===== config.mk =====
export PLATFORM = ihp-sg13g2
export DESIGN_NAME = led_frame_scheduler
export DESIGN_NICKNAME = d
export VERILOG_FILES = /design/src/rtl/led_frame_scheduler.sv
export SDC_FILE = /design/constraint.sdc
export NUM_CORES = 1
export LEC_CHECK = 0
export ABC_AREA = 1
export BUFFER_PORTS_ARGS = -buffer_cell sg13g2_buf_2
export CORE_MARGIN = 22
export CORE_UTILIZATION = 63
export DETAILED_ROUTE_END_ITERATION = 12
export GPL_TIMING_DRIVEN = 0
export PLACE_DENSITY = 0.88
export SLEW_MARGIN = 25
export SYNTH_ARGS = -nofsm -noshare
export SYNTH_HDL_FRONTEND = slang
export SYNTH_SLANG_ARGS = --single-unit

===== constraint.sdc =====
create_clock -name clk -period 3.4 [get_ports clk]
set_input_delay 0.17 -clock clk [delete_from_list [all_inputs] [get_ports clk]]
set_output_delay 0.17 -clock clk [all_outputs]
set_load 0.02 [all_outputs]

===== src/rtl/led_frame_scheduler.sv =====
// led_frame_scheduler
//
// Time-shares one SPI-style LED serializer between NSTRAND strands. A strand
// raises its req level; the round-robin arbiter picks one owner, latches its
// LED count and the global brightness, and shifts one complete frame out on
// that strand's mosi bit. The frame is 32 zero bits, then one 32-bit word
// {3'b111, brightness, blue, green, red} per LED, then 32 one bits, MSB first.
//
// Ports
//   clk         system clock, rising edge
//   reset       asynchronous, active-high
//   req         per-strand frame request (level, sampled only while idle)
//   len         per-strand LED count, strand i in bits [5i+4:5i]
//   brightness  global 5-bit brightness, latched at grant
//   pix_rdy     scheduler waiting for the next pixel
//   pix_valid   pixel on pix_data is valid
//   pix_data    {blue, green, red}
//   grant       one-hot owner of the serializer, 0 when idle
//   busy        a frame is in progress
//   done        one-cycle pulse when the frame's last bit completes
//   sck         shared serial clock, idles low
//   mosi        per-strand serial data, only the granted bit can be 1
//
// Pixel handshake: a pixel is transferred on every rising clk edge where
// pix_valid && pix_rdy are both high. pix_rdy is high only while the FSM is in
// FETCH, and it stays high until the transfer happens, so the source may stall
// for any number of cycles; pix_valid outside FETCH has no effect.
//
// Bit timing: each bit holds mosi for DIV cycles with sck low, then DIV cycles
// with sck high. The shift register moves on the high->low transition of sck,
// so mosi only ever changes while sck is low.

module led_frame_scheduler #(
    parameter int NSTRAND = 4,
    parameter int DIV     = 256
) (
    input  logic                   clk,
    input  logic                   reset,
    input  logic [NSTRAND-1:0]     req,
    input  logic [NSTRAND*5-1:0]   len,
    input  logic [4:0]             brightness,
    output logic                   pix_rdy,
    input  logic                   pix_valid,
    input  logic [23:0]            pix_data,
    output logic [NSTRAND-1:0]     grant,
    output logic                   busy,
    output logic                   done,
    output logic                   sck,
    output logic [NSTRAND-1:0]     mosi
);

    localparam int IW = (NSTRAND > 1) ? $clog2(NSTRAND) : 1;
    localparam int DW = (DIV > 1) ? $clog2(DIV) : 1;
    localparam logic [DW-1:0] DIV_LAST = DW'(DIV - 1);
    localparam logic [IW-1:0] LAST_IDX = IW'(NSTRAND - 1);

    typedef enum logic [2:0] {
        IDLE  = 3'd0,
        START = 3'd1,
        FETCH = 3'd2,
        LED   = 3'd3,
        END   = 3'd4
    } state_t;

    state_t        state;
    logic [IW-1:0] rr_ptr;     // highest-priority strand for the next arbitration
    logic [DW-1:0] div_cnt;    // cycles spent in the current sck phase
    logic [4:0]    bit_cnt;    // bit index within the current 32-bit word
    logic [5:0]    word_cnt;   // LED words sent; 6 bits so len=31 cannot wrap
    logic [4:0]    len_q;
    logic [4:0]    bright_q;
    logic [31:0]   shreg;      // shreg[31] is the bit currently on the wire

    // Round-robin arbitration: scan from rr_ptr upward, wrapping at NSTRAND.
    logic               arb_found;
    logic [IW-1:0]      arb_idx;
    logic [NSTRAND-1:0] arb_onehot;
    logic [4:0]         arb_len;

    always_comb begin
        logic [IW-1:0] idx;
        arb_found  = 1'b0;
        arb_idx    = '0;
        arb_onehot = '0;
        arb_len    = '0;
        idx        = rr_ptr;
        for (int off = 0; off < NSTRAND; off++) begin
            if (!arb_found && req[idx]) begin
                arb_found = 1'b1;
                arb_idx   = idx;
            end
            idx = (idx == LAST_IDX) ? '0 : idx + 1'b1;
        end
        for (int i = 0; i < NSTRAND; i++) begin
            if (arb_found && (IW'(i) == arb_idx)) begin
                arb_onehot[i] = 1'b1;
                arb_len       = len[5*i +: 5];
            end
        end
    end

    logic        phase_end;
    logic        last_bit;
    logic [5:0]  word_cnt_nxt;
    logic [31:0] led_word;

    assign phase_end    = (div_cnt == DIV_LAST);
    assign last_bit     = (bit_cnt == 5'd31);
    assign word_cnt_nxt = word_cnt + 6'd1;
    assign led_word     = {3'b111, bright_q, pix_data};

    // grant and shreg are both registers and shreg is cleared whenever the
    // serializer goes idle, so mosi is a clean AND of two flops.
    assign mosi = grant & {NSTRAND{shreg[31]}};

    always_ff @(posedge clk or posedge reset) begin
        if (reset) begin
            state    <= IDLE;
            rr_ptr   <= '0;
            div_cnt  <= '0;
            bit_cnt  <= '0;
            word_cnt <= '0;
            len_q    <= '0;
            bright_q <= '0;
            shreg    <= '0;
            grant    <= '0;
            busy     <= 1'b0;
            done     <= 1'b0;
            sck      <= 1'b0;
            pix_rdy  <= 1'b0;
        end else begin
            done <= 1'b0;
            case (state)
                IDLE: begin
                    if (arb_found) begin
                        state    <= START;
                        grant    <= arb_onehot;
                        busy     <= 1'b1;
                        len_q    <= arb_len;
                        bright_q <= brightness;
                        rr_ptr   <= (arb_idx == LAST_IDX) ? '0 : arb_idx + 1'b1;
                        shreg    <= '0;       // first start bit is on the wire now
                        sck      <= 1'b0;
                        div_cnt  <= '0;
                        bit_cnt  <= '0;
                        word_cnt <= '0;
                    end
                end

                FETCH: begin
                    // sck stays low and mosi keeps the last bit while stalled.
                    if (pix_valid && pix_rdy) begin
                        state   <= LED;
                        pix_rdy <= 1'b0;
                        shreg   <= led_word;
                        div_cnt <= '0;
                        bit_cnt <= '0;
                    end
                end

                default: begin
                    // START, LED and END all shift 32 bits the same way.
                    if (!phase_end) begin
                        div_cnt <= div_cnt + 1'b1;
                    end else begin
                        div_cnt <= '0;
                        if (!sck) begin
                            sck <= 1'b1;
                        end else begin
                            sck <= 1'b0;
                            if (!last_bit) begin
                                bit_cnt <= bit_cnt + 5'd1;
                                shreg   <= shreg << 1;
                            end else begin
                                bit_cnt <= '0;
                                case (state)
                                    START: begin
                                        if (len_q != 5'd0) begin
                                            state   <= FETCH;
                                            pix_rdy <= 1'b1;
                                        end else begin
                                            state <= END;
                                            shreg <= '1;
                                        end
                                    end
                                    LED: begin
                                        word_cnt <= word_cnt_nxt;
                                        if (word_cnt_nxt < {1'b0, len_q}) begin
                                            state   <= FETCH;
                                            pix_rdy <= 1'b1;
                                        end else begin
                                            state <= END;
                                            shreg <= '1;
                                        end
                                    end
                                    default: begin
                                        // last end-frame bit finished its high phase
                                        state <= IDLE;
                                        done  <= 1'b1;
                                        grant <= '0;
                                        busy  <= 1'b0;
                                        shreg <= '0;
                                    end
                                endcase
                            end
                        end
                    end
                end
            endcase
        end
    end

endmodule


==> results.yml, run 1 <==
timing:
  relSlewSlack_pct: 89.5
  slew_viol_final: 0
  finalSetupViolCount: 0
  max_freq_ghz: 0.475
  max_slew.worst_pin.slew_ns: 0.262
  skew_ns: 0.00724
  fin_crit_ns: 2.10
  fin_tns_setup_ns: 0
  drv_fanout: 1
  grt_setup_unrepaired: "no"
  period_share_pct: 61.9
  hold_violations: 0
die:
  die_h_um: 156
  rows: 29
  core_area_um2: 12300
  initial_core_util_pct: 64.7
  die_area_um2: 24500
  fp.dieW_um: 156
  taps: 0
  io_pins: 68
clock_tree:
  cts_buffers: 17
  cts_tree: "done"
  cts_root_buffer: "buf_4"
  clock-sinks: 74
  clockBufferDepth: 2
  clkTransAtPathRegs_ns: 0.03
  cts_setup_buffers: 0
  clk_latency_ns: 0.34
  ctsHtreeMaxLevel: 4
critical_path:
  path_delay_family: "buffers and inverters"
  r2r_end: "shreg[15]$_DFFE_PP0P_"
  r2r_cells: 16
  critPathRequiredTime_ns: 3.61
  cp-end-kind: "register"
  startpoint_type: "register"
  r2r-start: "rr_ptr[0]$_DFFE_PP0P_"
  r2r_slack_ns: 1.30
  cp_cell_sequence: "buf_8, buf_1, inv_4, nand2_1, nand2_1, nand2_1, inv_2, nand3_1, nand2_2, a21oi_2, buf_8, buf_1, buf_2, buf_1, nand3_1, nand2_1"
  crit_buf_inv: 8
  cp_slowest_stage_delay_ns: 0.19
  critPathMaxFanout: 8
  crit_top_cell: "nand2_1"
  crit_start: "rr_ptr[0]$_DFFE_PP0P_"
  crit_arrival_ns: 2.31
  critPathKind: "register to register"
  crit_slowest_cell: "dfrbpq_1"
logic_synthesis:
  syn_inst: 584
  synth_xor_xnor_area_share_pct: 1.28
  synth-simple-area-share_pct: 31.4
  ys_seq_area_share_pct: 45.5
  synth_comb_area_leader: "simple AND/OR/NAND/NOR gates"
  syn_area_um2: 7960
  post_synth_num_cell_types: 28
  synthesis.nets: 640
  synth-compound-area-share_pct: 11.8
  syn_area_per_cell_um2: 13.6
  yosys_warnings: 1
  synth.area.mux_share_pct: 0
  ys_seq_elements: 74
detailed_routing:
  via_count: 4226
  finalWirelength_um: 16300
  wire_per_inst_um: 23.0
  dr.first_iter.drc_count: 285
  via_per_inst: 5.94
  ant_nets: 0
  drt_first_pass_iters: 4
  remaining_drc_errors: 0
layout:
  postLayoutCoreUtil_pct: 75.4
  area_delta_synth_final_pct: 16.5
  diodes: 0
  drive_gt1_share_pct: 22.6
  final.fill_count: 567
  final_cell_mix: "nand2_1 (108), inv_1 (82), buf_2 (76), dfrbpq_1 (74), nand3_1 (53)"
  finalNetCount: 764
  layout_commonest_cell: "nand2_1"
global_routing:
  antenna_found_initial: 0
  grt_max_degree: 17
  grt_pass1_vias: 4207
  grt_overflow: 0
  grt_pass1_wl_um: 26600
  track_usage_pct: 9.51
place:
  io_buffers: 67
  dp_hpwl_um: 12800
  place.gp.congestion: 0.495
worst_hold_path:
  min_path_cells: 3
  min_to: "bright_q[1]$_DFFE_PP0P_"
  worstHoldPathType: "input pin to register"
  hp-start: "brightness[1]"
pwr:
  powerDensity_nw_per_um2: 192
  vdd_drop_max_uv: 3050
  p_leak_uw: 0.247
run_status:
  failed_checks: "max-fanout violations"
  status: "finished with violations"
flow_run:
  drv_cap: 0
[cell type report]
class / instances / area, um2 / share of cell area (%)
Multi-Input combinational cell: 402 / 3550 / 38.2
Sequential cell: 74 / 3630 / 39.1
Inverter: 81 / 457 / 4.93
Clock buffer: 17 / 392 / 4.22
Clock inverter: 6 / 32.7 / 0.352
Buffer: 27 / 332 / 3.58
Timing Repair Buffer: 105 / 893 / 9.62
[timing repair]
| action | CTS | global route |
|---|---|---|
| gates resized for setup | 0 | 0 |
| endpoints found under the hold margin | 0 | 1 |
| endpoints found under the setup margin | 0 | 0 |
| hold buffers | 0 | 1 |
[kinds of logic after synthesis]
logic type / after synthesis
and+or+nand+nor: 293
buffers and inverters: 108
AOI/OAI and AO/OA: 102
DFF: 74
xor gates and xnor gates: 7
[Yosys cell counts]
master	instances	area, um2
nor4_1	1	10.9
nand3_1	53	481
nand4_1	9	98.0
inv_1	76	414
inv_2	3	21.8
o21ai_1	50	454
inv_4	2	21.8
nand2_2	39	425
and2_1	1	9.07
a21oi_2	1	14.5
nand2_1	108	784
buf_8	6	142
buf_4	3	43.5
a21o_1	3	38.1
nor2_1	52	377
nor3_1	10	90.7
nor2b_1	1	9.07
nand2b_1	5	45.4
nor4_2	1	21.8
xnor2_1	5	72.6
buf_1	9	65.3
xor2_1	2	29.0
nor3_2	1	16.3
a21oi_1	48	435
nor2b_2	3	38.1
buf_2	9	81.6
nor2_2	9	98.0
dfrbpq_1	74	3630
[state kept, by name, summed over array words and instances, names as in the netlist]
name and flops:
bit_cnt 5, bright_q 5, busy 1, div_cnt 8, done 1, grant 4
len_q 5, pix_rdy 1, rr_ptr 2, sck 1, shreg 32, state 3
word_cnt 6
[where the power goes]
group	internal [uW]	switching, uW
Sequential	1130	0
Combinational	28.3	35.0
Clock	360	227
[metal layers]
layer	routed length (um)	track usage (%)	vias to the layer above
Metal5	13	0	-
Metal4	857	0.190	4
Metal3	6120	12.8	178
Metal2	9360	26.9	1865
Metal1	-	-	2179
[worst register-to-register path, delay by kind of cell (launching register included)]
kind,cells,stage delay (ns)
buffers and inverters,8,1.00
and+or+nand+nor,7,0.62
DFF,1,0.19
AOI/OAI and AO/OA,1,0.15
[worst max-delay path by stage]
stage	to	cells after the start
global placement	grant[3]$_DFFE_PP0P_	2
floorplan	bit_cnt[0]$_DFFE_PP0P_	1
detailed placement	shreg[15]$_DFFE_PP0P_	16
global route	shreg[15]$_DFFE_PP0P_	16
finish	shreg[15]$_DFFE_PP0P_	16
CTS	shreg[15]$_DFFE_PP0P_	16
[per-stage QoR]
stage / area (um2) / total power, uW / hold slack [ns] / setup slack [ns] / cells
after floorplan: 7960 / 1170 / 0.265 / 1.73 / 584
after global placement: 8570 / 1200 / 0.275 / 1.22 / 651
after detailed placement: 8840 / 1200 / 0.279 / 1.35 / 688
after CTS: 9260 / 1780 / 0.00410 / 1.32 / 711
after global routing: 9280 / 1820 / 0.00184 / 1.08 / 712
final: 9280 / 1780 / 0.0186 / 1.30 / 712
Power figures use the tool's default switching activity.
==> run 2, diff against run 1 <==
- ABC_AREA: 1 -> 0
- CORE_UTILIZATION: 63 -> 58
- PLACE_DENSITY: 0.88 -> 0.82
- clock period: 3.4 -> 2 ns (I/O delays scaled with it)
==> run 2 against run 1 <==
The flow still finishes with violations (max-fanout violations). Routed wire length is 6.5% higher. Clock-buffer cell count stayed put. Sequential share of layout area decreased by 2.0 points. Power up 73%. Worst hold slack worse by 0.0054 ns. Core utilization down 4.7 points. Largest power group unchanged. Synthesized cell count shrank 16%. Synthesized area up 1.9%. Maximum frequency rose by 25%. Clock power up 74%.
==> results.yml, run 2 <==
layout:
  regArea_um2: 3630
  diodes: 0
  finalNetCount: 694
  drive_gt1_share_pct: 20.2
  largestRegisters: "shreg: 32 flops, div_cnt: 8 flops, word_cnt: 6 flops"
  regMostFlops: "shreg"
  area_delta_synth_final_pct: 20.5
  largest_register_ffs: 32
  layout_commonest_cell: "buf_2"
  postLayoutCoreUtil_pct: 70.7
  final.fill_count: 616
  fin_area_um2: 9780
  multi_input_area_um2: 3510
  final_cell_mix: "buf_2 (82), dfrbpq_1 (74), a221oi_1 (62), buf_1 (57), inv_1 (47)"
timing:
  drv_fanout: 1
  period_share_pct: 83.8
  relSlewSlack_pct: 89.1
  timing.hold.ws_ns: 0.0132
  fin_crit_ns: 1.68
  skew_ns: 0.0111
  hold_violations: 0
  grt_setup_unrepaired: "no"
  max_freq_ghz: 0.596
  max_slew.worst_pin.slew_ns: 0.272
  slew_viol_final: 0
  layout_setup_ws_ns: 0.323
  finalSetupViolCount: 0
critical_path:
  r2r_slack_ns: 0.32
  crit_arrival_ns: 1.85
  path_delay_family: "simple AND/OR/NAND/NOR gates"
  critPathRequiredTime_ns: 2.18
  cp-end-kind: "register"
  cp_cell_sequence: "and4_2, and4_1, buf_8, mux2_2, buf_8, nand2_2, buf_8, buf_1, a221oi_1"
  crit_start: "div_cnt[1]$_DFFE_PP0P_"
  crit_top_cell: "buf_8"
  crit_slowest_cell: "dfrbpq_1"
  startpoint_type: "register"
  cp_slowest_stage_delay_ns: 0.23
  critPathMaxFanout: 8
  critPathKind: "register to register"
  r2r-start: "div_cnt[1]$_DFFE_PP0P_"
  crit_buf_inv: 4
die:
  rows: 31
  die_area_um2: 26300
  die_h_um: 162
  io_pins: 68
  taps: 0
  fp.dieW_um: 162
  core_area_um2: 13800
  initial_core_util_pct: 58.6
logic_synthesis:
  synth_top_cell_area_share_pct: 44.7
  syn_area_um2: 8110
  post_synth_num_cell_types: 36
  ys_seq_area_share_pct: 44.7
  ys.flop_type: "dfrbpq_1"
  ys_seq_elements: 74
  synth_common_cells: "dfrbpq_1 (74), a221oi_1 (62), inv_1 (41)"
  synth_top_area_cell: "dfrbpq_1"
  yosysMostFrequentCell: "dfrbpq_1"
  yosys_warnings: 1
  syn_area_per_cell_um2: 16.6
  syn_inst: 489
  ys_top_cells_by_area: "dfrbpq_1 (45%), a221oi_1 (11%), nor4_1 (4.4%)"
  synthesis.nets: 545
flow_run:
  drv_cap: 0
pwr:
  finalPower_uw: 3080
  vdd_drop_max_uv: 6980
  p_leak_uw: 0.330
  powerDensity_nw_per_um2: 315
global_routing:
  grt_max_degree: 17
  grt_pass1_wl_um: 27500
  track_usage_pct: 9.02
  grt_pass1_vias: 4208
  antenna_found_initial: 0
  grt_overflow: 0
detailed_routing:
  finalWirelength_um: 17400
  via_count: 4359
  drt_first_pass_iters: 5
  ant_nets: 0
  dr.first_iter.drc_count: 467
  metal3_length_um: 7440
  via_per_inst: 6.79
  metal2_length_um: 8910
  remaining_drc_errors: 0
  wl_metal4_um: 1030
  wire_per_inst_um: 27.1
place:
  dp_hpwl_um: 13100
  place_area_um2: 9040
  io_buffers: 67
  place.gp.congestion: 0.542
  dp_slack_ns: 0.354
worst_hold_path:
  worstHoldPathType: "input pin to register"
  hp-start: "pix_valid"
run_status:
  failed_checks: "max-fanout violations"
  status: "finished with violations"
clock_tree:
  hold_buffers: 13
  cts_buffers: 17
  ctsHtreeMaxLevel: 4
  cts_root_buffer: "buf_4"
  clkTransAtPathRegs_ns: 0.03
  clk_latency_ns: 0.34
  cts_tree: "done"
  cts_setup_buffers: 0
  clockBufferDepth: 2
  clock-sinks: 74
  postCtsResizedCells: 0
## run 2: changes by cell type in the layout (fill, tap and decap cells not counted), moves of 18 or more
| cell | previous run | this run |
|---|---|---|
| nand3_1 | 53 | 13 |
| dlygate4sd3_1 | 1 | 19 |
| a221oi_1 | 0 | 62 |
| inv_1 | 82 | 47 |
| a21oi_1 | 48 | 17 |
| nand2_2 | 39 | 2 |
| nor2_1 | 52 | 25 |
| nor4_1 | 1 | 33 |
| nand2_1 | 108 | 34 |
## run 2: power by group
part	internal [uW]	switching, uW	total [uW]
combinational	91.4	82.7	174
sequential	1880	10.4	1890
clock	612	405	1020
total	2580	498	3080
## run 2: cell type report
| cell class | instances | share of cell area [%] |
|---|---|---|
| plain buffers | 52 | 7.67 |
| repair buffers | 130 | 12.7 |
| clock inverters | 6 | 0.334 |
| inverters | 42 | 2.36 |
| flip-flops and latches | 74 | 37.1 |
| clock buffers | 17 | 4.01 |
| multi-input cells | 321 | 35.9 |
## run 2: path summary, 6_finish.rpt
check,end,depth (start not counted)
worst max register to register,shreg[8]$_DFFE_PP0P_,9
min in group asynchronous,rr_ptr[1]$_DFFE_PP0P_,3
worst max-delay path,shreg[8]$_DFFE_PP0P_,9
max in group asynchronous,shreg[19]$_DFFE_PP0P_,6
worst min register to register,grant[0]$_DFFE_PP0P_,2
worst min-delay path,pix_rdy$_DFFE_PP0P_,4
## run 2: worst register-to-register path, stage delays in order, from the launching register on
cell	delay, ns
dfrbpq_1	0.23
and4_2	0.23
and4_1	0.19
buf_8	0.09
mux2_2	0.11
buf_8	0.08
nand2_2	0.11
buf_8	0.12
buf_1	0.15
a221oi_1	0.21
## run 2: cells by family after synthesis
logic type | after synthesis | share of synthesized area, %
and+or+nand+nor | 171 | 19.4
AOI/OAI and AO/OA | 121 | 17.9
xor gates and xnor gates | 13 | 2.33
muxes | 16 | 3.60
buffers and inverters | 94 | 12.1
DFF | 74 | 44.7
## run 2: routing by layer
| metal | GRT usage (%) | vias to the layer above | part of all wire, % |
|---|---|---|---|
| Metal1 | - | 2148 | - |
| Metal2 | 23.8 | 1994 | 51 |
| Metal3 | 13.4 | 213 | 43 |
| Metal4 | 0.192 | 4 | 5.9 |
| Metal5 | 0 | - | 0.080 |
## run 2: through the flow
stage | cells | TNS [ns]
6_report | 642 | 0
3_3_place_gp | 556 | -9.12
2_1_floorplan | 489 | 0
5_1_grt | 642 | 0
3_5_place_dp | 600 | 0
4_1_cts | 636 | 0
==> run 3, diff against run 2 <==
- clock period: 2 -> 1.73 ns (I/O delays scaled with it)
==> run 3 against run 2 <==
The flow finishes with violations (negative hold slack, max-fanout violations). Setup slack got worse by 0.20 ns. Clock skew barely moved. Combinational power is 23% higher. Core utilization increased by 1.1 points. Register-to-register slack got worse by 0.20 ns. Maximum frequency rose by 4.1%. Die area stayed put. Sequential share of layout area down 0.59 points. Highest routed layer is now Metal4.
==> results.yml, run 3 (synthesis gave the netlist of run 2 again) <==
detailed_routing:
  finalWirelength_um: 17600
  dr.first_iter.drc_count: 442
  via_count: 4367
  drt_first_pass_iters: 4
  via_per_inst: 6.71
  wire_per_inst_um: 27.0
  remaining_drc_errors: 0
  ant_nets: 0
layout:
  finalNetCount: 703
  area_delta_synth_final_pct: 22.4
  layout_commonest_cell: "buf_2"
  diodes: 0
  fin_area_um2: 9930
  largestRegisters: "shreg: 32 flops, div_cnt: 8 flops, word_cnt: 6 flops"
  largest_register_ffs: 32
  regMostFlops: "shreg"
  drive_gt1_share_pct: 20.9
  fin_cells: 651
  final_cell_mix: "buf_2 (88), dfrbpq_1 (74), a221oi_1 (62), buf_1 (51), inv_1 (47)"
timing:
  hold_violations: 1
  drv_fanout: 1
  max_slew.worst_pin.slew_ns: 0.272
  skew_ns: 0.0113
  fin_crit_ns: 1.61
  relSlewSlack_pct: 89.2
  timing.hold.ws_ns: -0.00227
  finalSetupViolCount: 0
  grt_setup_unrepaired: "no"
  slew_viol_final: 0
  max_freq_ghz: 0.621
  period_share_pct: 93.1
global_routing:
  track_usage_pct: 9.16
  grt_overflow: 0
  grt-busiest-layer: "Metal2"
  grtUsagemetal2_pct: 24.3
  grt_max_degree: 17
  grt_pass1_vias: 4257
  grt_pass1_wl_um: 27900
  antenna_found_initial: 0
  grt_use_metal4_pct: 0.192
  use_metal3_pct: 13.5
place:
  dp_hpwl_um: 13100
  place.gp.congestion: 0.542
  dp_cells: 600
  place_area_um2: 9040
  io_buffers: 67
clock_tree:
  clock-sinks: 74
  clockBufferDepth: 2
  cts_buffers: 17
  clkTransAtPathRegs_ns: 0.03
  cts_setup_buffers: 0
  cts_tree: "done"
  cts_root_buffer: "buf_4"
  ctsHtreeMaxLevel: 4
  clk_latency_ns: 0.34
critical_path:
  critPathMaxFanout: 8
  r2r-start: "div_cnt[1]$_DFFE_PP0P_"
  startpoint_type: "register"
  critPathKind: "register to register"
  cp-end-kind: "register"
  crit_arrival_ns: 1.80
  critPathRequiredTime_ns: 1.92
  crit_start: "div_cnt[1]$_DFFE_PP0P_"
pwr:
  powerDensity_nw_per_um2: 360
  vdd_drop_max_uv: 8070
  p_leak_uw: 0.324
die:
  rows: 31
  io_pins: 68
  fp.dieW_um: 162
  die_h_um: 162
  core_area_um2: 13800
  die_area_um2: 26300
  taps: 0
  initial_core_util_pct: 58.6
run_status:
  failed_checks: "negative hold slack, max-fanout violations"
  status: "finished with violations"
worst_hold_path:
  worstHoldPathType: "input pin to register"
  hp-start: "pix_data[19]"
flow_run:
  drv_cap: 0
[run 3: per-stage QoR]
stage / setup TNS [ns] / utilization (%) / power [uW] / setup WS (ns)
final: 0 / 71.8 / 3580 / 0.120
after global routing: 0 / 71.8 / 3680 / 0.0186
after CTS: 0 / 71.1 / 3590 / 0.0556
after detailed placement: 0 / 65.3 / 2380 / 0.0836
after global placement: -28.10 / 63.0 / 2370 / -0.394
after floorplan: 0 / - / 2300 / 0.148
[run 3: worst max-delay path, stage by stage, from the launching register on]
cell and delay (ns):
dfrbpq_1 0.23, and4_2 0.23, and4_1 0.19, buf_8 0.09
mux2_2 0.11, buf_8 0.08, nand2_2 0.11, buf_8 0.11
buf_2 0.12, a221oi_1 0.18
[run 3: power by group]
| group | total, uW | internal [uW] | switching (uW) |
|---|---|---|---|
| Clock | 1180 | 707 | 471 |
| Combinational | 214 | 117 | 97.3 |
| Sequential | 2190 | 2170 | 11.9 |
[run 3: cell type report]
cell class              count  area [um2]
fillers                   602        3900
repair buffers            139        1400
clock inverters             6        32.7
clock buffers              17         392
inverters                  42         230
multi-input cells         321        3510
plain buffers              52         749
flip-flops and latches     74        3630
[run 3: per-layer routing]
layer	routed length, um	up-vias
Metal5	0	-
Metal4	1050	0
Metal3	7470	209
Metal2	9080	1995
Metal1	-	2163
[run 3: final timing paths]
kind                       cells after the start                     to  slack, ns
setup / recovery                               9  shreg[13]$_DFFE_PP0P_       0.12
hold / removal                                 3  shreg[19]$_DFFE_PP0P_     -0.002
setup reg to reg                               9  shreg[13]$_DFFE_PP0P_       0.12
hold reg to reg                                2   grant[0]$_DFFE_PP0P_       0.30
max in group asynchronous                      6  shreg[19]$_DFFE_PP0P_       0.79
min in group asynchronous                      3  rr_ptr[1]$_DFFE_PP0P_       0.11
[run 3: what timing repair did]
item / in CTS / in global routing
setup endpoints to repair: 0 / 9
gates resized for setup: 0 / 6
hold endpoints to repair: 23 / 5
hold buffers: 23 / 5
